==> src/rtl/booth_pkg.sv <==
// Shared types and defaults for the radix-4 Booth partial-product datapath.
// Holds width defaults, the accumulator FSM states and the beat-correction helper.
package booth_pkg;

  localparam int A_W   = 11;
  localparam int B_W   = 11;
  localparam int N_DIG = (B_W + 2) / 2;
  localparam int P_W   = A_W + B_W;

  typedef enum logic [1:0] {
    IDLE,
    ACCUM,
    DONE
  } state_t;

  // {neg, mag} carries ~m for negative digits; adding neg completes the negation
  function automatic logic signed [A_W+1:0] beat_val(
    input logic         neg,
    input logic [A_W:0] mag
  );
    return $signed({neg, mag}) + $signed({{(A_W + 1){1'b0}}, neg});
  endfunction

endpackage

==> src/rtl/booth_pp_correct.sv <==
// Sign correction of one Booth partial product: {neg, mag} to a signed beat.
// Purely combinational so a parallel reduction tree can reuse it.
module booth_pp_correct #(
  parameter int A_W = booth_pkg::A_W
) (
  input  logic                pp_neg,
  input  logic [A_W:0]        pp_mag,
  output logic signed [A_W+1:0] beat
);

  assign beat = $signed({pp_neg, pp_mag})
              + $signed({{(A_W + 1){1'b0}}, pp_neg});

endmodule

==> src/rtl/booth_pp_accumulator.sv <==
// Sequential radix-4 Booth partial-product accumulator (one digit per beat).
// Define BOOTH_ACC_CHECK_EN to build the pp_last sequence checker (res_err).
module booth_pp_accumulator #(
  parameter int A_W   = booth_pkg::A_W,
  parameter int N_DIG = booth_pkg::N_DIG,
  parameter int P_W   = booth_pkg::P_W
) (
  input  logic           clk,
  input  logic           rst_n,
  input  logic           pp_valid,
  output logic           pp_ready,
  input  logic [A_W:0]   pp_mag,
  input  logic           pp_neg,
  input  logic           pp_last,
  output logic           res_valid,
  input  logic           res_ready,
  output logic [P_W-1:0] res_product,
  output logic           res_err
);

  import booth_pkg::*;

  localparam int CW    = $clog2(N_DIG + 1);
  localparam int ACC_W = P_W + 2;

  state_t                    state_q, state_d;
  logic signed [ACC_W-1:0]   acc_q, acc_d;
  logic signed [ACC_W-1:0]   ext, term;
  logic        [CW-1:0]      cnt_q, cnt_d;
  logic signed [A_W+1:0]     beat;
  logic                      accept;
  logic                      last_dig;
  logic        [1:0]         unused_acc;

  booth_pp_correct #(
    .A_W (A_W)
  ) u_correct (
    .pp_neg (pp_neg),
    .pp_mag (pp_mag),
    .beat   (beat)
  );

  assign pp_ready  = (state_q != DONE);
  assign res_valid = (state_q == DONE);
  assign accept    = pp_valid && pp_ready;
  assign last_dig  = (cnt_q == CW'(N_DIG - 1));

  assign ext  = {{(P_W - A_W){beat[A_W+1]}}, beat};
  assign term = ext <<< {cnt_q, 1'b0};

  // final sum is always non-negative and fits P_W bits
  assign res_product = acc_q[P_W-1:0];
  assign unused_acc  = acc_q[ACC_W-1:P_W];

  always_comb begin
    state_d = state_q;
    acc_d   = acc_q;
    cnt_d   = cnt_q;
    unique case (state_q)
      IDLE, ACCUM: begin
        if (accept) begin
          acc_d   = ((state_q == IDLE) ? '0 : acc_q) + term;
          cnt_d   = cnt_q + 1'b1;
          state_d = last_dig ? DONE : ACCUM;
        end
      end
      DONE: begin
        if (res_ready) begin
          state_d = IDLE;
          acc_d   = '0;
          cnt_d   = '0;
        end
      end
      default: state_d = IDLE;
    endcase
  end

  always_ff @(posedge clk) begin
    if (!rst_n) begin
      state_q <= IDLE;
      acc_q   <= '0;
      cnt_q   <= '0;
    end else begin
      state_q <= state_d;
      acc_q   <= acc_d;
      cnt_q   <= cnt_d;
    end
  end

`ifdef BOOTH_ACC_CHECK_EN
  logic err_q, err_d;

  // pp_last must coincide exactly with the final digit
  always_comb begin
    err_d = err_q;
    if (accept)
      err_d = err_q | (pp_last ^ last_dig);
    else if (res_valid && res_ready)
      err_d = 1'b0;
  end

  always_ff @(posedge clk) begin
    if (!rst_n) err_q <= 1'b0;
    else        err_q <= err_d;
  end

  assign res_err = err_q;
`else
  logic unused_last;

  assign unused_last = pp_last;
  assign res_err     = 1'b0;
`endif

endmodule

==> config.mk <==
export PLATFORM = asap7
export DESIGN_NAME = booth_pp_accumulator
export DESIGN_NICKNAME = d
export VERILOG_FILES = /design/src/rtl/booth_pkg.sv /design/src/rtl/booth_pp_correct.sv /design/src/rtl/booth_pp_accumulator.sv
export SDC_FILE = /design/constraint.sdc
export NUM_CORES = 1
export LEC_CHECK = 0
export BUFFER_PORTS_ARGS = -buffer_cell BUFx2_ASAP7_75t_R
export CORE_MARGIN = 1.2
export CORE_UTILIZATION = 57
export CORNER = TC
export CTS_CLUSTER_DIAMETER = 40
export DETAILED_ROUTE_END_ITERATION = 7
export PLACE_DENSITY = 0.9
export SYNTH_ARGS = -nofsm -noshare
export SYNTH_HDL_FRONTEND = slang
export SYNTH_SLANG_ARGS = --single-unit
==> constraint.sdc <==
# times in ps, capacitances in fF
create_clock -name clk -period 670 [get_ports clk]
set_input_delay 134 -clock clk [delete_from_list [all_inputs] [get_ports clk]]
set_output_delay 134 -clock clk [all_outputs]
set_load 10 [all_outputs]
==> asap7_excerpts/config.mk <==
# Excerpt of asap7/config.mk
# A value set with ?= is a default, which the design's own settings replace.
export DONT_USE_CELLS          = *x1p*_ASAP7* *xp*_ASAP7*
export DONT_USE_CELLS          += SDF* ICG*
export PLACE_DENSITY ?= 0.60
export MIN_ROUTING_LAYER       ?= M2
export MIN_CLK_ROUTING_LAYER   ?= M4
export MAX_ROUTING_LAYER       ?= M7
==> asap7_excerpts/tech.lef <==
# Excerpt of asap7/lef/asap7_tech_1x_201209.lef
LAYER M1
  TYPE ROUTING ;
  DIRECTION VERTICAL ;
  PITCH 0.036 ;
  WIDTH 0.018 ;
END M1
LAYER M2
  TYPE ROUTING ;
  DIRECTION HORIZONTAL ;
  WIDTH 0.018 ;
  PITCH 0.045 0.036 ;
END M2
LAYER M3
  TYPE ROUTING ;
  DIRECTION VERTICAL ;
  PITCH 0.036 ;
  WIDTH 0.018 ;
END M3
LAYER M4
  TYPE ROUTING ;
  DIRECTION HORIZONTAL ;
  PITCH 0.048 ;
  WIDTH 0.024 ;
END M4
LAYER M5
  TYPE ROUTING ;
  DIRECTION VERTICAL ;
  PITCH 0.048 ;
  WIDTH 0.024 ;
END M5
LAYER M6
  TYPE ROUTING ;
  DIRECTION HORIZONTAL ;
  PITCH 0.064 ;
  WIDTH 0.032 ;
END M6
LAYER M7
  TYPE ROUTING ;
  DIRECTION VERTICAL ;
  PITCH 0.064 ;
  WIDTH 0.032 ;
  TYPE ROUTING ;
  DIRECTION VERTICAL ;
END M7
# Excerpt of asap7/lef/asap7sc7p5t_28_R_1x_220121a.lef
SITE asap7sc7p5t
  CLASS CORE ;
  SIZE 0.054 BY 0.270 ;
END asap7sc7p5t
==> asap7_excerpts/setRC.tcl <==
# Excerpt of asap7/setRC.tcl
# Resistance in kohm and capacitance in fF, per um of wire. Final timing uses extracted values instead.
set_layer_rc -layer M2 -resistance 4.62311E-02 -capacitance 1.84542E-01
set_layer_rc -layer M3 -resistance 3.63251E-02 -capacitance 1.53955E-01
set_layer_rc -layer M4 -resistance 2.03083E-02 -capacitance 1.89434E-01
set_layer_rc -layer M5 -resistance 1.93005E-02 -capacitance 1.71593E-01
set_layer_rc -layer M6 -resistance 1.18619E-02 -capacitance 1.76146E-01
set_layer_rc -layer M7 -resistance 1.25311E-02 -capacitance 1.47030E-01
set_wire_rc -signal -resistance 3.23151E-02 -capacitance 1.73323E-01
set_wire_rc -clock -resistance 5.13971E-02 -capacitance 1.44549E-01
==> asap7_excerpts/cells.lib <==
/* Parts of the Liberty data used for synthesis and timing (excerpt, values as in the source).
   Cells: for some kinds of gate, the type with the most total area after synthesis of the first
   run. Some cells of the worst setup path after layout of the first run are included. Delay tables
   are given for some arcs of that path, cut to the rows and columns near its slews and loads. Where
   several tables fit an arc's edges, the slowest sets its delay; tables that set no delay on this
   path are left out. Units and nominal conditions, the same in each file, are given once.
   Everything else is left out. */
/* asap7/lib/NLDM/asap7sc7p5t_AO_RVT_TT_nldm_211120.lib.gz */
library (asap7sc7p5t_AO_RVT_TT_nldm_211120) {
  delay_model : table_lookup;
  capacitive_load_unit (1,ff);
  leakage_power_unit : "1pW";
  time_unit : "1ps";
  voltage_unit : "1V";
  nom_temperature : 25;
  nom_voltage : 0.7;
  operating_conditions (PVT_0P7V_25C) {
    process : 1;
    temperature : 25;
    voltage : 0.7;
  }
  lu_table_template (delay_template_7x7_x1) {
    variable_1 : input_net_transition;
    variable_2 : total_output_net_capacitance;
  }
  cell (AO21x1_ASAP7_75t_R) {
    area : 0.08748;
    leakage_power () {
      value : 121.333;
    }
    pin (Y) {
      direction : output;
      function : "(A1 * A2) + (B)";
    }
    pin (A1) {
      direction : input;
      capacitance : 0.556025;
    }
    pin (A2) {
      direction : input;
      capacitance : 0.57002;
    }
    pin (B) {
      direction : input;
      capacitance : 0.570737;
    }
  }
  cell (AOI211x1_ASAP7_75t_R) {
    area : 0.17496;
    pin (Y) {
      direction : output;
      function : "(!A1 * !B * !C) + (!A2 * !B * !C)";
      timing () {
        related_pin : "A2";
        timing_sense : negative_unate;
        timing_type : combinational;
        cell_fall (delay_template_7x7_x1) {
          index_1 ("10, 20, 40");
          index_2 ("0.72, 1.44, 2.88, 5.76");
          values ( \
            "16.3811, 20.6297, 28.9657, 45.4955", \
            "19.4833, 23.7347, 32.1728, 48.5665", \
            "25.1845, 30.3451, 38.8025, 55.4117" \
          );
        }
      }
    }
    pin (A1) {
      direction : input;
      capacitance : 0.821352;
    }
    pin (A2) {
      direction : input;
      capacitance : 0.905058;
    }
    pin (B) {
      direction : input;
      capacitance : 0.880672;
    }
    pin (C) {
      direction : input;
      capacitance : 0.96419;
    }
  }
}
/* asap7/lib/NLDM/asap7sc7p5t_INVBUF_RVT_TT_nldm_220122.lib.gz */
library (asap7sc7p5t_INVBUF_RVT_TT_nldm_211120) {
  lu_table_template (delay_template_7x7_x1) {
    variable_1 : input_net_transition;
    variable_2 : total_output_net_capacitance;
  }
  cell (BUFx2_ASAP7_75t_R) {
    area : 0.0729;
    pin (Y) {
      direction : output;
      function : "A";
      timing () {
        related_pin : "A";
        timing_sense : positive_unate;
        timing_type : combinational;
        cell_fall (delay_template_7x7_x1) {
          index_1 ("5, 10");
          index_2 ("2.88, 5.76, 11.52");
          values ( \
            "21.5177, 26.7805, 36.4587", \
            "23.2247, 28.4881, 38.1668" \
          );
        }
      }
    }
    pin (A) {
      direction : input;
      capacitance : 0.534279;
    }
  }
}
/* asap7/lib/NLDM/asap7sc7p5t_OA_RVT_TT_nldm_211120.lib.gz */
library (asap7sc7p5t_OA_RVT_TT_nldm_211120) {
  lu_table_template (delay_template_7x7_x1) {
    variable_1 : input_net_transition;
    variable_2 : total_output_net_capacitance;
  }
  cell (OA211x2_ASAP7_75t_R) {
    area : 0.11664;
    pin (Y) {
      direction : output;
      function : "(A1 * B * C) + (A2 * B * C)";
      timing () {
        related_pin : "A1";
        timing_sense : positive_unate;
        timing_type : combinational;
        cell_rise (delay_template_7x7_x1) {
          index_1 ("40, 80");
          index_2 ("1.44, 2.88");
          values ( \
            "36.2462, 40.3988", \
            "44.6327, 48.8613" \
          );
        }
      }
    }
    pin (A1) {
      direction : input;
      capacitance : 0.488092;
    }
    pin (A2) {
      direction : input;
      capacitance : 0.516908;
    }
    pin (B) {
      direction : input;
      capacitance : 0.393812;
    }
    pin (C) {
      direction : input;
      capacitance : 0.404454;
    }
  }
}
/* asap7/lib/NLDM/asap7sc7p5t_SEQ_RVT_TT_nldm_220123.lib */
library (asap7sc7p5t_SEQ_RVT_TT_nldm_220123) {
  cell (DFFHQNx1_ASAP7_75t_R) {
    area : 0.2916;
    leakage_power () {
      value : 229.737;
    }
    pin (QN) {
      direction : output;
      function : "IQN";
    }
    pin (CLK) {
      direction : input;
      capacitance : 0.474736;
    }
    pin (D) {
      direction : input;
      capacitance : 0.558822;
    }
    ff (IQN,IQNN) {
      clocked_on : "CLK";
      next_state : "!D";
    }
  }
}
/* asap7/lib/NLDM/asap7sc7p5t_SIMPLE_RVT_TT_nldm_211120.lib.gz */
library (asap7sc7p5t_SIMPLE_RVT_TT_nldm_211120) {
  lu_table_template (delay_template_7x7_x1) {
    variable_1 : input_net_transition;
    variable_2 : total_output_net_capacitance;
  }
  cell (AND2x2_ASAP7_75t_R) {
    area : 0.08748;
    leakage_power () {
      value : 149.786;
    }
    pin (Y) {
      direction : output;
      function : "(A * B)";
      timing () {
        related_pin : "B";
        timing_sense : positive_unate;
        timing_type : combinational;
        cell_fall (delay_template_7x7_x1) {
          index_1 ("10, 20");
          index_2 ("1.44, 2.88");
          values ( \
            "20.6979, 23.8095", \
            "24.3725, 27.4639" \
          );
        }
      }
    }
    pin (A) {
      direction : input;
      capacitance : 0.483326;
    }
    pin (B) {
      direction : input;
      capacitance : 0.526322;
    }
  }
  cell (FAx1_ASAP7_75t_R) {
    area : 0.20412;
    pin (CON) {
      direction : output;
      function : "(!A * !B) + (!A * !CI) + (!B * !CI)";
      timing () {
        related_pin : "A";
        timing_sense : negative_unate;
        timing_type : combinational;
        when : "(!B * CI)";
        cell_fall (delay_template_7x7_x1) {
          index_1 ("10, 20, 40");
          index_2 ("0.72, 1.44, 2.88");
          values ( \
            "16.1809, 20.398, 28.7557", \
            "18.7123, 22.9261, 31.3277", \
            "22.7985, 27.4998, 36.1978" \
          );
        }
      }
    }
    pin (SN) {
      direction : output;
      function : "(A * B * !CI) + (A * !B * CI) + (!A * B * CI) + (!A * !B * !CI)";
    }
    pin (A) {
      direction : input;
      capacitance : 1.82696;
    }
    pin (B) {
      direction : input;
      capacitance : 1.99671;
    }
    pin (CI) {
      direction : input;
      capacitance : 1.49446;
    }
  }
  cell (NAND2x1_ASAP7_75t_R) {
    area : 0.08748;
    pin (Y) {
      direction : output;
      function : "(!A) + (!B)";
      timing () {
        related_pin : "A";
        timing_sense : negative_unate;
        timing_type : combinational;
        cell_rise (delay_template_7x7_x1) {
          index_1 ("20, 40");
          index_2 ("1.44, 2.88, 5.76");
          values ( \
            "18.7545, 24.5881, 36.0576", \
            "25.3203, 32.1452, 43.7216" \
          );
        }
      }
    }
    pin (A) {
      direction : input;
      capacitance : 0.990183;
    }
    pin (B) {
      direction : input;
      capacitance : 0.990331;
    }
  }
  cell (XNOR2x2_ASAP7_75t_R) {
    area : 0.16038;
    leakage_power () {
      value : 236.537;
    }
    pin (Y) {
      direction : output;
      function : "(A * B) + (!A * !B)";
      timing () {
        related_pin : "B";
        timing_sense : negative_unate;
        timing_type : combinational;
        when : "!A";
        cell_fall (delay_template_7x7_x1) {
          index_1 ("5, 10, 20, 40");
          index_2 ("1.44, 2.88, 5.76");
          values ( \
            "34.1295, 37.7838, 43.7251", \
            "35.6131, 39.2336, 45.1802", \
            "38.2382, 41.883, 47.8217", \
            "42.1618, 45.8018, 51.7357" \
          );
        }
      }
    }
    pin (A) {
      direction : input;
      capacitance : 0.972655;
    }
    pin (B) {
      direction : input;
      capacitance : 0.940348;
    }
  }
}
# After elaboration in Yosys (flattened, before gate mapping)

Cells that the tools add are included.

Flip-flop bits (word level): 29
Output and inout port bits: 25
Logic and storage cells: 30

$add $sub $neg: 3
Equality and inequality tests: 6
Shifts and indexed selects: 1
Multiplexer cells: 11
Reductions and logical operators: 6

Operators with widths:

| kind                | count |
|---|---|
| $mux 24             | 3 |
| $pmux 24 s2         | 1 |
| $add 24x24->24      | 1 |
| $sshl 13x4->24      | 1 |
| $add 13x2->13       | 1 |
| $mux 2              | 3 |
| $mux 3              | 2 |
| $pmux 3 s2          | 1 |
| $ne 2x2->1 const B  | 2 |
| $pmux 2 s2          | 1 |
| $add 3x1->3 const B | 1 |
| $eq 3x3->1 const B  | 1 |
| $reduce_and 3->1    | 1 |
| $eq 2x1->1 const B  | 1 |
| $eq 2x2->1 const B  | 1 |
| $logic_not 2->1     | 1 |
| $ne 2x1->1 const B  | 1 |
| $reduce_and 2->1    | 1 |
| $reduce_bool 2->1   | 1 |
| $reduce_or 2->1     | 1 |
| $logic_and 1x1->1   | 1 |

# Depth between registers and ports, before layout

Gate-level depths: netlist of the first run.

Depth after elaboration: 5
Gate-level depth with buffers: 16
Depth with buffers taken out: 15

# Cells and area by module

A second synthesis of the first run with hierarchy kept.

Cell total of the unflattened synthesis: 510
Area total of the unflattened synthesis: 56.220 µm²

By module, submodules not included:

| module               | instances | cells an instance | area each (µm²) | seq. area each (µm²) |
|---|---|---|---|---|
| booth_pp_accumulator | 1         | 484               | 52.780          | 7.873 |
| booth_pp_correct     | 1         | 26                | 3.441           | 0.000 |

# Least setup slack after synthesis of the first run

No wires, ideal clock.

Kind: input to register
Start: input port pp_neg
End: register acc_q[21]
Setup time: 19.0 ps
Arrival time: 574.1 ps
Required time: 651.0 ps
Setup slack: 76.9 ps
Cell stages on the path: 16
Cell sequence: BUFx6f > NAND2x1 > XNOR2x2 > AND2x2 > NAND2x1 > FAx1 > FAx1 > MAJx2 > MAJx2 > AOI211x1 > OA31x2 > AO21x1 > AOI22x1 > OA211x2 > XNOR2x2 > OAI22x1

Word-level cells in the longest chain between the ends: 5

RTL lines:

| item                   | line                       | source |
|---|---|---|
| start: declaration     | booth_pp_accumulator.sv:13 | `input logic pp_neg,` |
| $add 13x2->13          | booth_pp_correct.sv:12     | `+ $signed({{(A_W + 1){1'b0}}, pp_neg});` |
| $sshl 13x4->24         | booth_pp_accumulator.sv:49 | `assign term = ext <<< {cnt_q, 1'b0};` |
| $add 24x24->24         | booth_pp_accumulator.sv:62 | `acc_d = ((state_q == IDLE) ? '0 : acc_q) + term;` |
| $mux 24                | booth_pp_accumulator.sv:61 | `if (accept) begin` |
| $pmux 24 s2            | booth_pp_accumulator.sv:59 | `unique case (state_q)` |
| end signal: assignment | booth_pp_accumulator.sv:81 | `acc_q <= '0;` |
| end signal: assignment | booth_pp_accumulator.sv:85 | `acc_q <= acc_d;` |
| end: declaration       | booth_pp_accumulator.sv:27 | `logic signed [ACC_W-1:0] acc_q, acc_d;` |

Every way passes these cells. The select of a mux whose other input is x is not followed.
A chain may end at the register's enable or synchronous reset.

# Final worst setup path of the first run

Start: input port pp_neg
End: register acc_q[17]

The elaborated chain is that of the path after synthesis.

# Use of the excerpt's cells after synthesis of the first run

Instances and area:

| cell                          | count | area of all instances (µm²) |
|---|---|---|
| DFFHQNx1                      | 27    | 7.873 |
| XNOR2x2                       | 27    | 4.330 |
| AND2x2                        | 49    | 4.287 |
| AO21x1                        | 49    | 4.287 |
| NAND2x1                       | 29    | 2.537 |
| BUFx2                         | 29    | 2.114 |
| OA211x2                       | 14    | 1.633 |
| AOI211x1                      | 9     | 1.575 |
| FAx1                          | 2     | 0.408 |
| types not in the excerpt (34) | 283   | 30.880 |
| all cells                     | 518   | 59.924 |

# Cell delays on the worst setup path of the routed design of the first run

Loads are pin plus wire capacitance. Wire resistance can move a delay away from a plain table lookup.

Kind: input to register
Input arrival: 134.0 ps

Arc by arc:

| cell     | arc       | transitions  | input wire delay (ps) | input transition (ps) | fanout | load capacitance (fF) | cell delay (ps) | arrival at the output (ps) |
|---|---|---|---|---|---|---|---|---|
| BUFx2    | A -> Y    | fall -> fall | 0.0                   | 0.1                   | 9      | 8.04                  | 28.6            | 162.6 |
| NAND2x1  | A -> Y    | fall -> rise | 0.6                   | 33.1                  | 2      | 1.68                  | 24.1            | 187.3 |
| XNOR2x2  | B -> Y    | rise -> fall | 0.1                   | 26.1                  | 4      | 2.97                  | 43.1            | 230.5 |
| AND2x2   | B -> Y    | fall -> fall | 0.3                   | 17.6                  | 2      | 2.28                  | 25.2            | 256.0 |
| NAND2x1  | B -> Y    | fall -> rise | 0.1                   | 14.1                  | 1      | 2.05                  | 17.0            | 273.2 |
| FAx1     | A -> CON  | rise -> fall | 0.2                   | 33.8                  | 3      | 2.84                  | 34.4            | 307.8 |
| FAx1     | CI -> CON | fall -> rise | 0.1                   | 49.2                  | 2      | 1.68                  | 40.1            | 348.0 |
| MAJx2    | A -> Y    | rise -> rise | 0.1                   | 54.6                  | 1      | 1.01                  | 34.2            | 382.3 |
| MAJx2    | C -> Y    | rise -> rise | 0.0                   | 11.9                  | 3      | 3.17                  | 29.2            | 411.5 |
| AOI211x1 | A2 -> Y   | rise -> fall | 0.1                   | 20.9                  | 2      | 2.23                  | 28.6            | 440.3 |
| OA31x2   | A2 -> Y   | fall -> fall | 0.1                   | 41.0                  | 3      | 2.60                  | 34.8            | 475.1 |
| AO21x1   | A2 -> Y   | fall -> fall | 0.3                   | 17.7                  | 3      | 3.06                  | 31.3            | 506.7 |
| AOI22x1  | A1 -> Y   | fall -> rise | 0.4                   | 25.9                  | 3      | 3.42                  | 29.2            | 536.2 |
| OA211x2  | A1 -> Y   | rise -> rise | 0.4                   | 41.2                  | 1      | 1.03                  | 35.3            | 572.0 |
| XNOR2x2  | B -> Y    | rise -> fall | 0.1                   | 12.8                  | 1      | 1.23                  | 35.8            | 607.8 |
| OAI22x1  | B1 -> Y   | fall -> rise | 0.2                   | 11.2                  | 1      | 0.72                  | 13.8            | 621.8 |

Arrival time: 621.8 ps
Required time: 709.8 ps
Setup slack: 87.9 ps

==> results.sh, run 1 <==
export IMPL_rsz0062_at_grt="false"
export IMPL_ys_types=43
export IMPL_m4WireLength_um=122
export IMPL_grt_max_degree=44
export IMPL_startpoint_type="input port"
export IMPL_vias_per_cell=8.06
export IMPL_clk_latency_ps=59
export IMPL_avgSynthCellArea_um2=0.116
export IMPL_timing_fmax_mhz=1720
export IMPL_fin_util_pct=61.9
export IMPL_detailed_place_area_um2=62.8
export IMPL_layout_worst_path_cycle_share_pct=86.9
export IMPL_grt_overflow=0
export IMPL_power_mw=0.199
export IMPL_design_area_um2=63.1
export IMPL_cts_buffer_depth=2
export IMPL_die_h_um=12.7
export IMPL_finClkSkew_ps=7.78
export IMPL_diodes=0
export IMPL_cts_tree="done"
export IMPL_min_to="acc_q[16]"
export IMPL_cp_arrival_ps=622
export IMPL_cts_root_buf="BUFx2"
export IMPL_start_util_pct=58.8
export IMPL_p_leak_nw=53.2
export IMPL_dr_pass1_iters=4
export IMPL_grt_pass1_wl_mm=2.10
export IMPL_tightest_slew_ps=142
export IMPL_clk_pin_slew_ps=51
export IMPL_numCtsBuffers=3
export IMPL_cts_htree_levels=1
export IMPL_drcViolationCount=0
export IMPL_timing_rr_start="cnt_q[1]"
export IMPL_synth_seq_cells=27
export IMPL_worst_r2r_cell_count=13
export IMPL_io_pins=43
export IMPL_finalNonFillerCells=610
export IMPL_multi_input_area_um2=47.3
export IMPL_r2r_slack_ps=112
export IMPL_clock_sinks=27
export IMPL_drt_wl_total_mm=1.30
export IMPL_endpoint_kind="register"
export IMPL_path_class="input port to register"
export IMPL_crit_fanout=9
export IMPL_max_vdd_ir_drop_v=0.00160
export IMPL_power_density_nw_per_um2=3150
export IMPL_vias=4915
export IMPL_syn_nets=538
export IMPL_drv_slew=0
export IMPL_dp_worst_setup_slack_ps=35.5
export IMPL_min_period_ps=582
export IMPL_finalSetupTns_ps=0
export IMPL_ant_nets=0
export IMPL_synth_main_ff_cell="DFFHQNx1"
export IMPL_syn_to_final_growth_pct=5.35
export IMPL_first_iter_violations=135
export IMPL_ys_seq_area_share_pct=13.1
export IMPL_outcome="finished clean"
export IMPL_syn_area_um2=59.9
export IMPL_dp_hpwl_mm=1.03
export IMPL_die_width_um=12.7
export IMPL_final_nets=557
export IMPL_finalHoldViolCount=0
export IMPL_min_from="acc_q[16]"
export IMPL_regArea_um2=7.87
export IMPL_dp_cells=606
export IMPL_place_congestion=0.603
export IMPL_relSlewSlack_pct=55.7
export IMPL_cts_post_setup_buffers_inserted=0
export IMPL_io_buffers=40
export IMPL_whs_ps=54.9
export IMPL_layout_drive_gt1_share_pct=41.4
export IMPL_wl_per_cell_um=2.12
export IMPL_wl_m3_um=697
export IMPL_cts_hold_buf=0
export IMPL_fin_ws_ps=87.9
export IMPL_core_area_um2=102
export IMPL_synth_cells=518
export IMPL_min_path_cells=1
export IMPL_die_area_um2=160
export IMPL_r2r_end="acc_q[21]"
export IMPL_maxCapViolations=0
export IMPL_grt_pass1_vias=4516
export IMPL_cts_resized=0
export IMPL_track_usage_pct=9.61
export IMPL_std_cell_rows=37
export IMPL_synthArstFlopShare_pct=0
export IMPL_required_ps=710
export IMPL_ys_warnings_count=1
export IMPL_holdCritPathClass="register to register"
export IMPL_nFillCells=553
export IMPL_m2_length_um=450
export IMPL_setup_violations_final=0
cell families after synthesis:
kind of cell	count (synthesis)	share of synthesized area, %
adder cells (fa/ha/maj)	10	2.43
AND/OR/NAND/NOR	189	29.8
buffers and inverters	74	7.86
XOR/XNOR	42	11.3
AO/OA/AOI/OAI	175	35.5
other	1	0.0730
flip-flops	27	13.1
cell type report:
class	count	share of cell area [%]
Tie cell	1	0.0693
Tap cell	74	3.42
Inverter	40	2.77
Clock inverter	1	0.185
Clock buffer	3	0.346
Sequential cell	27	12.5
Multi-Input combinational cell	416	74.9
Timing Repair Buffer	48	5.82
registers in the layout, summed over array words and instances (netlist names):
| signal | count |
|---|---|
| acc_q | 22 |
| cnt_q | 3 |
| state_q | 2 |
critical path, stage by stage:
cell and delay, ps:
BUFx2 29, NAND2x1 24, XNOR2x2 43, AND2x2 25, NAND2x1 17, FAx1 34, FAx1 40, MAJx2 34
MAJx2 29, AOI211x1 29, OA31x2 35, AO21x1 31, AOI22x1 29, OA211x2 35, XNOR2x2 36, OAI22x1 14
cell usage after synthesis, types with 2 or more instances:
cell / instances / area [um^2]
AND2x2: 49 / 4.29
AO21x1: 49 / 4.29
INVx1: 40 / 1.75
BUFx2: 29 / 2.11
NAND2x1: 29 / 2.54
DFFHQNx1: 27 / 7.87
XNOR2x2: 27 / 4.33
OA21x2: 24 / 2.45
OR3x1: 22 / 1.92
NOR2x1: 20 / 1.75
AND3x1: 19 / 1.66
AO32x1: 19 / 2.22
OR2x2: 17 / 1.49
OA211x2: 14 / 1.63
XOR2x2: 14 / 2.25
AND4x1: 12 / 1.22
OAI22x1: 12 / 1.75
AOI21x1: 11 / 1.28
AOI211x1: 9 / 1.57
MAJx2: 8 / 1.05
OAI21x1: 8 / 0.933
NAND3x1: 6 / 0.962
AND5x1: 5 / 0.583
AO221x1: 5 / 0.729
AOI22x1: 5 / 0.729
AO211x2: 4 / 0.933
BUFx6f: 4 / 0.583
OA31x2: 4 / 0.875
NOR3x1: 3 / 0.481
OA33x2: 3 / 0.437
OR4x1: 3 / 0.306
OR5x1: 3 / 0.350
AO22x1: 2 / 0.262
AO31x2: 2 / 0.467
FAx1: 2 / 0.408
how the worst max path moves through the flow:
stage | start | to | slack, ps | cells after the start
floorplan | pp_neg | acc_q[21] | 77 | 16
global placement | pp_neg | acc_q[21] | 41 | 16
detailed placement | pp_neg | acc_q[17] | 36 | 16
CTS | pp_neg | acc_q[17] | 92 | 16
global route | pp_neg | acc_q[17] | 76 | 16
finish | pp_neg | acc_q[17] | 88 | 16
power by group:
part	leakage, nW	switching (mW)	internal [mW]
logic	46.8	0.0670	0.0516
registers	6.07	0.00403	0.0533
clock network	0.358	0.0173	0.00582
metal layers:
layer | global-route usage (%) | share of wire [%] | vias to the layer above
M6 | 0 | 0 | 0
M7 | 0 | 0 | -
M1 | - | - | 1914
M5 | 1.28 | 1.9 | 0
M3 | 21.9 | 54 | 292
M4 | 2.20 | 9.4 | 32
M2 | 20.6 | 35 | 2677
cells in the final DEF (no fill, tap or decap), types with 9 or more instances in the layout:
cell,synthesis,layout
XOR2x2,14,14
XNOR2x2,27,27
AND4x1,12,12
DFFHQNx1,27,27
NOR2x1,20,20
AND3x1,19,19
OA21x2,24,24
BUFx2,29,43
OA211x2,14,14
AO21x1,49,49
OAI22x1,12,12
AOI21x1,11,11
INVx1,40,40
NAND2x1,29,29
AND2x2,49,49
OR2x2,17,17
AOI211x1,9,9
AO32x1,19,19
OR3x1,22,22
Note: power is estimated with default switching activity, not from simulation.
==> inputs of run 2 (changes only) <==
CORE_ASPECT_RATIO = 0.6   (was unset)
==> results.sh, run 2 (synthesis results as in run 1) <==
export IMPL_cp_arrival_ps=630
export IMPL_cts_buffer_depth=2
export IMPL_die_width_um=15.6
export IMPL_first_iter_violations=150
export IMPL_outcome="finished clean"
export IMPL_regMostFlops="acc_q"
export IMPL_std_cell_rows=28
export IMPL_endpoint_kind="register"
export IMPL_cts_resized=0
export IMPL_vias_per_cell=8.61
export IMPL_holdCritPathClass="register to register"
export IMPL_wl_per_cell_um=2.31
export IMPL_rsz0062_at_grt="false"
export IMPL_startpoint_type="input port"
export IMPL_clk_latency_ps=59
export IMPL_largest_reg_flops=22
export IMPL_ant_nets=0
export IMPL_dr_pass1_iters=4
export IMPL_finalNonFillerCells=592
export IMPL_final_nets=557
export IMPL_crit_fanout=9
export IMPL_start_util_pct=60.2
export IMPL_layout_drive_gt1_share_pct=41.4
export IMPL_p_leak_nw=53.2
export IMPL_die_area_um2=162
export IMPL_cts_hold_buf=0
export IMPL_grt_pass1_vias=4471
export IMPL_final_cell_mix="AND2x2 (49), AO21x1 (49), INVx1 (40), BUFx2 (40), NAND2x1 (29)"
export IMPL_cts_post_setup_buffers_inserted=0
export IMPL_drcViolationCount=0
export IMPL_finalSetupTns_ps=0
export IMPL_vias=5097
export IMPL_finClkSkew_ps=5.24
export IMPL_max_vdd_ir_drop_v=0.00143
export IMPL_layout_worst_path_cycle_share_pct=87.7
export IMPL_grt_overflow=0
export IMPL_syn_to_final_growth_pct=4.53
export IMPL_required_ps=712
export IMPL_path_class="input port to register"
export IMPL_timing_fmax_mhz=1700
export IMPL_maxCapViolations=0
export IMPL_grt_pass1_wl_mm=2.17
export IMPL_numCtsBuffers=3
export IMPL_power_density_nw_per_um2=3240
export IMPL_cts_tree="done"
export IMPL_diodes=0
export IMPL_clk_pin_slew_ps=32
export IMPL_io_pins=43
export IMPL_tightest_slew_ps=140
export IMPL_reg_top3="acc_q (22), cnt_q (3), state_q (2)"
export IMPL_drv_slew=0
export IMPL_clock_sinks=27
export IMPL_max_stage_delay_ps=43
export IMPL_io_buffers=40
export IMPL_cts_htree_levels=1
export IMPL_core_area_um2=99.6
export IMPL_grt_max_degree=28
export IMPL_finalHoldViolCount=0
export IMPL_place_congestion=0.593
export IMPL_drt_wl_total_mm=1.37
export IMPL_dp_cells=588
export IMPL_min_period_ps=588
export IMPL_setup_violations_final=0
export IMPL_crit_chain="BUFx2 > NAND2x1 > XNOR2x2 > AND2x2 > NAND2x1 > FAx1 > FAx1 > MAJx2 > MAJx2 > AOI211x1 > OA31x2 > AO21x1 > AOI22x1 > OA211x2 > XNOR2x2 > OAI22x1"
export IMPL_crit_path_top_delay_cell="XNOR2x2"
export IMPL_relSlewSlack_pct=56.1
export IMPL_track_usage_pct=10.0
export IMPL_cts_root_buf="BUFx4"
export IMPL_die_h_um=10.3
export IMPL_dp_hpwl_mm=1.08
[run 2: through the flow]
step                      hold slack [ps]  total power [mW]  util, %  setup slack (ps)  cell area (um^2)
after floorplan                      53.3             0.163        -              76.9              59.9
after global placement               55.2             0.176     62.5              37.6              62.2
after detailed placement             55.8             0.177     62.5              26.8              62.2
after CTS                            55.3             0.203     62.9              87.1              62.6
after global routing                 57.1             0.209     62.9              64.9              62.6
final                                55.3             0.203     62.9              82.3              62.6
[run 2: worst max-delay path, delay by kind of cell]
kind | cells | cell delay [ps]
simple gates | 3 | 67
buf+inv | 1 | 29
compound gates | 6 | 173
fa+ha+maj | 4 | 143
xor+xnor | 2 | 79
[run 2: path summary, 6_finish.rpt]
path                                 from        end  slack (ps)  cells after the start
worst max register to register   cnt_q[1]  acc_q[21]         100                     13
worst max-delay path               pp_neg  acc_q[21]          82                     16
worst min-delay path            acc_q[21]  acc_q[21]          55                      1
worst min register to register  acc_q[21]  acc_q[21]          55                      1
[run 2: report_power, final]
part	internal [mW]	switching, mW	leakage [nW]
Clock	0.00933	0.0172	0.512
Combinational	0.0515	0.0668	46.6
Sequential	0.0533	0.00492	6.07
[run 2: layer usage]
metal	part of all wire [%]	routed length, um	track usage, %
M3	46	633	19.1
M5	2.0	27	1.09
M6	0	0	0
M7	0	0	0
M4	14	197	2.75
M2	37	506	25.2
[run 2: area by class of cell]
class / instances / area (um^2)
Timing Repair Buffer: 48 / 3.62
Inverter: 40 / 1.75
Fill cell: 527 / 37.0
Multi-Input combinational cell: 416 / 47.3
Tap cell: 56 / 1.63
Tie cell: 1 / 0.0437
Clock inverter: 1 / 0.117
Clock buffer: 3 / 0.306
Sequential cell: 27 / 7.87
==> inputs of run 3 (changes only) <==
CORE_MARGIN = unset   (was 1.2)
SYNTH_HIERARCHICAL = 1   (was unset)
SYNTH_MINIMUM_KEEP_SIZE = 0   (was unset)
==> results.sh, run 3 <==
export IMPL_outcome="finished clean"
export IMPL_yosys_area_top_type="DFFHQNx1"
export IMPL_relSlewSlack_pct=43.4
export IMPL_min_to="acc_q[21]"
export IMPL_r2r_end="acc_q[12]"
export IMPL_finClkSkew_ps=4.94
export IMPL_p_leak_nw=51.0
export IMPL_startpoint_type="input port"
export IMPL_cts_root_buf="BUFx4"
export IMPL_ys_seq_area_share_pct=14.0
export IMPL_min_from="acc_q[21]"
export IMPL_timing_fmax_mhz=1670
export IMPL_synth_top_area_share_pct=14.0
export IMPL_synth_common_cells="INVx1 (52), AND2x2 (51), AO21x1 (46), NAND2x1 (37)"
export IMPL_start_util_pct=58.4
export IMPL_synth_cells=510
export IMPL_endpoint_kind="register"
export IMPL_die_area_um2=144
export IMPL_cts_hold_buf=0
export IMPL_min_period_ps=598
export IMPL_numCtsBuffers=3
export IMPL_grt_max_degree=32
export IMPL_place_congestion=0.609
export IMPL_synthArstFlopShare_pct=0
export IMPL_grt_pass1_vias=4322
export IMPL_core_area_um2=96.3
export IMPL_die_width_um=14.8
export IMPL_required_ps=729
export IMPL_seq_power_share_pct=27.3
export IMPL_path_delay_family="simple AND/OR/NAND/NOR gates"
export IMPL_worst_r2r_cell_count=12
export IMPL_finalSetupTns_ps=0
export IMPL_cts_htree_levels=1
export IMPL_switching_share_pct=40.6
export IMPL_syn_nets=529
export IMPL_tightest_slew_ps=181
export IMPL_clock_sinks=27
export IMPL_wl_per_cell_um=2.32
export IMPL_dp_worst_setup_slack_ps=10.5
export IMPL_syn_area_um2=56.2
export IMPL_cts_tree="done"
export IMPL_r2r_slack_ps=118
export IMPL_dr_pass1_iters=4
export IMPL_die_h_um=9.69
export IMPL_synth_main_ff_cell="DFFHQNx1"
export IMPL_setup_violations_final=0
export IMPL_largest_reg_flops=22
export IMPL_clk_latency_ps=59
export IMPL_layout_worst_path_cycle_share_pct=89.3
export IMPL_final_cell_mix="INVx1 (52), AND2x2 (51), AO21x1 (46)"
export IMPL_crit_path_top_delay_cell="AND5x2"
export IMPL_std_cell_rows=28
export IMPL_ys_types=45
export IMPL_crit_buf_inv=1
export IMPL_diodes=0
export IMPL_vias_per_cell=8.31
export IMPL_reg_top3="acc_q (22), cnt_q (3), state_q (2)"
export IMPL_timing_rr_start="cnt_q[1]"
export IMPL_yosysMostFrequentCell="INVx1"
export IMPL_drcViolationCount=0
export IMPL_ant_nets=0
export IMPL_io_buffers=40
export IMPL_final_common_cell="INVx1"
export IMPL_max_stage_delay_ps=53
export IMPL_maxCapViolations=0
export IMPL_drt_wl_total_mm=1.36
export IMPL_grt_overflow=0
export IMPL_power_mw=0.213
export IMPL_cts_post_setup_buffers_inserted=0
export IMPL_cts_resized=0
export IMPL_finalHoldViolCount=0
export IMPL_path_class="input port to register"
export IMPL_p_int_mw=0.126
export IMPL_pwr_share_comb_pct=53.8
export IMPL_avgSynthCellArea_um2=0.110
export IMPL_syn_to_final_growth_pct=5.60
export IMPL_ys_warnings_count=33
export IMPL_dp_hpwl_mm=1.06
export IMPL_drv_slew=0
export IMPL_synthTopCellsByArea="DFFHQNx1 (14%), XNOR2x2 (8.3%), AND2x2 (7.9%)"
export IMPL_crit_chain="BUFx2 > AND4x2 > AND5x2 > AND3x1 > XOR2x1 > AND2x2 > AOI21x1 > OA222x2 > XNOR2x2 > OR3x1 > OR2x2 > OA21x2 > OR4x1 > OA211x2 > XNOR2x1 > AO32x1"
export IMPL_clk_pin_slew_ps=34
export IMPL_crit_fanout=5
export IMPL_cts_buffer_depth=2
export IMPL_final_nets=550
export IMPL_holdCritPathClass="register to register"
export IMPL_track_usage_pct=11.4
export IMPL_synth_seq_cells=27
export IMPL_grt_pass1_wl_mm=2.15
export IMPL_regMostFlops="acc_q"
export IMPL_io_pins=43
export IMPL_fin_ws_ps=71.8
export IMPL_rsz0062_at_grt="false"
export IMPL_p_sw_mw=0.0865
export IMPL_min_path_cells=2
export IMPL_power_density_nw_per_um2=3590
export IMPL_vias=4868
export IMPL_cp_arrival_ps=657
export IMPL_clkPwrFrac_pct=18.9
export IMPL_first_iter_violations=204
export IMPL_layout_drive_gt1_share_pct=41.1
export IMPL_max_vdd_ir_drop_v=0.00133
-- run 3: changes by cell type in the layout (fill, tap and decap cells not counted), sizes merged, moves of 4 or more --
cell,previous run,this run
NAND2,29,37
OA31,4,0
INV,41,53
AND3,19,29
XNOR2,27,33
AND4,12,8
OAI22,12,5
AND5,6,2
AOI211,9,1
AO211,4,0
-- run 3: worst max-delay path by stage --
stage | from | to | cells after the start
3_5_place_dp | pp_neg | acc_q[19] | 16
2_1_floorplan | pp_mag[1] | acc_q[19] | 15
3_3_place_gp | pp_neg | acc_q[19] | 16
6_report | pp_neg | acc_q[19] | 16
4_1_cts | pp_neg | acc_q[19] | 16
5_1_grt | pp_neg | acc_q[19] | 16
-- run 3: cell type report --
type	instances	area, um^2
flip-flops and latches	27	7.87
multi-input cells	400	43.4
repair buffers	45	3.35
inverters	53	2.33
fillers	499	37.0
well taps	56	1.63
tie cells	1	0.0437
clock buffers	4	0.744
-- run 3: cell families after synthesis --
family / count (synthesis) / share of synthesized area (%)
other: 1 / 0.0778
AOI/OAI and AO/OA: 147 / 29.1
adders and majority gates: 12 / 2.93
and+or+nand+nor: 196 / 32.2
buffers and inverters: 82 / 8.74
DFF: 27 / 14.0
xor gates and xnor gates: 45 / 13.0
-- run 3: routing by layer --
layer	track usage [%]	vias to the layer above	part of all wire [%]	routed length (um)
M1	-	1806	-	-
M5	1.37	2	1.8	24
M3	21.1	454	44	601
M7	0	-	0	0
M6	0	0	0.15	2
M2	28.4	2560	36	492
M4	4.44	46	17	236
-- run 3: power by group through the flow --
stage               sequential (mW)  combinational, mW  clock [mW]
floorplan                    0.0584              0.101           0
global placement             0.0599              0.111           0
detailed placement           0.0600              0.113           0
CTS                          0.0579              0.114      0.0404
global route                 0.0584              0.118      0.0416
finish                       0.0581              0.115      0.0403
-- run 3: metrics by stage --
| stage | instances | cell area (um^2) | hold slack, ps | util, % |
|---|---|---|---|---|
| finish | 586 | 59.4 | 72.6 | 61.6 |
| global route | 586 | 59.4 | 77.0 | 61.6 |
| CTS | 586 | 59.4 | 73.0 | 61.6 |
| detailed placement | 582 | 58.6 | 73.1 | 60.9 |
| global placement | 582 | 58.6 | 72.7 | 60.9 |
| floorplan | 510 | 56.2 | 73.0 | - |
-- run 3: worst register-to-register path: cells and delay by family, from the launching register on --
kind	cells	stage delay (ps)
buffers and inverters	1	64
AOI/OAI and AO/OA	6	216
xor gates and xnor gates	1	45
DFF	1	105
adders and majority gates	1	26
and+or+nand+nor	3	87
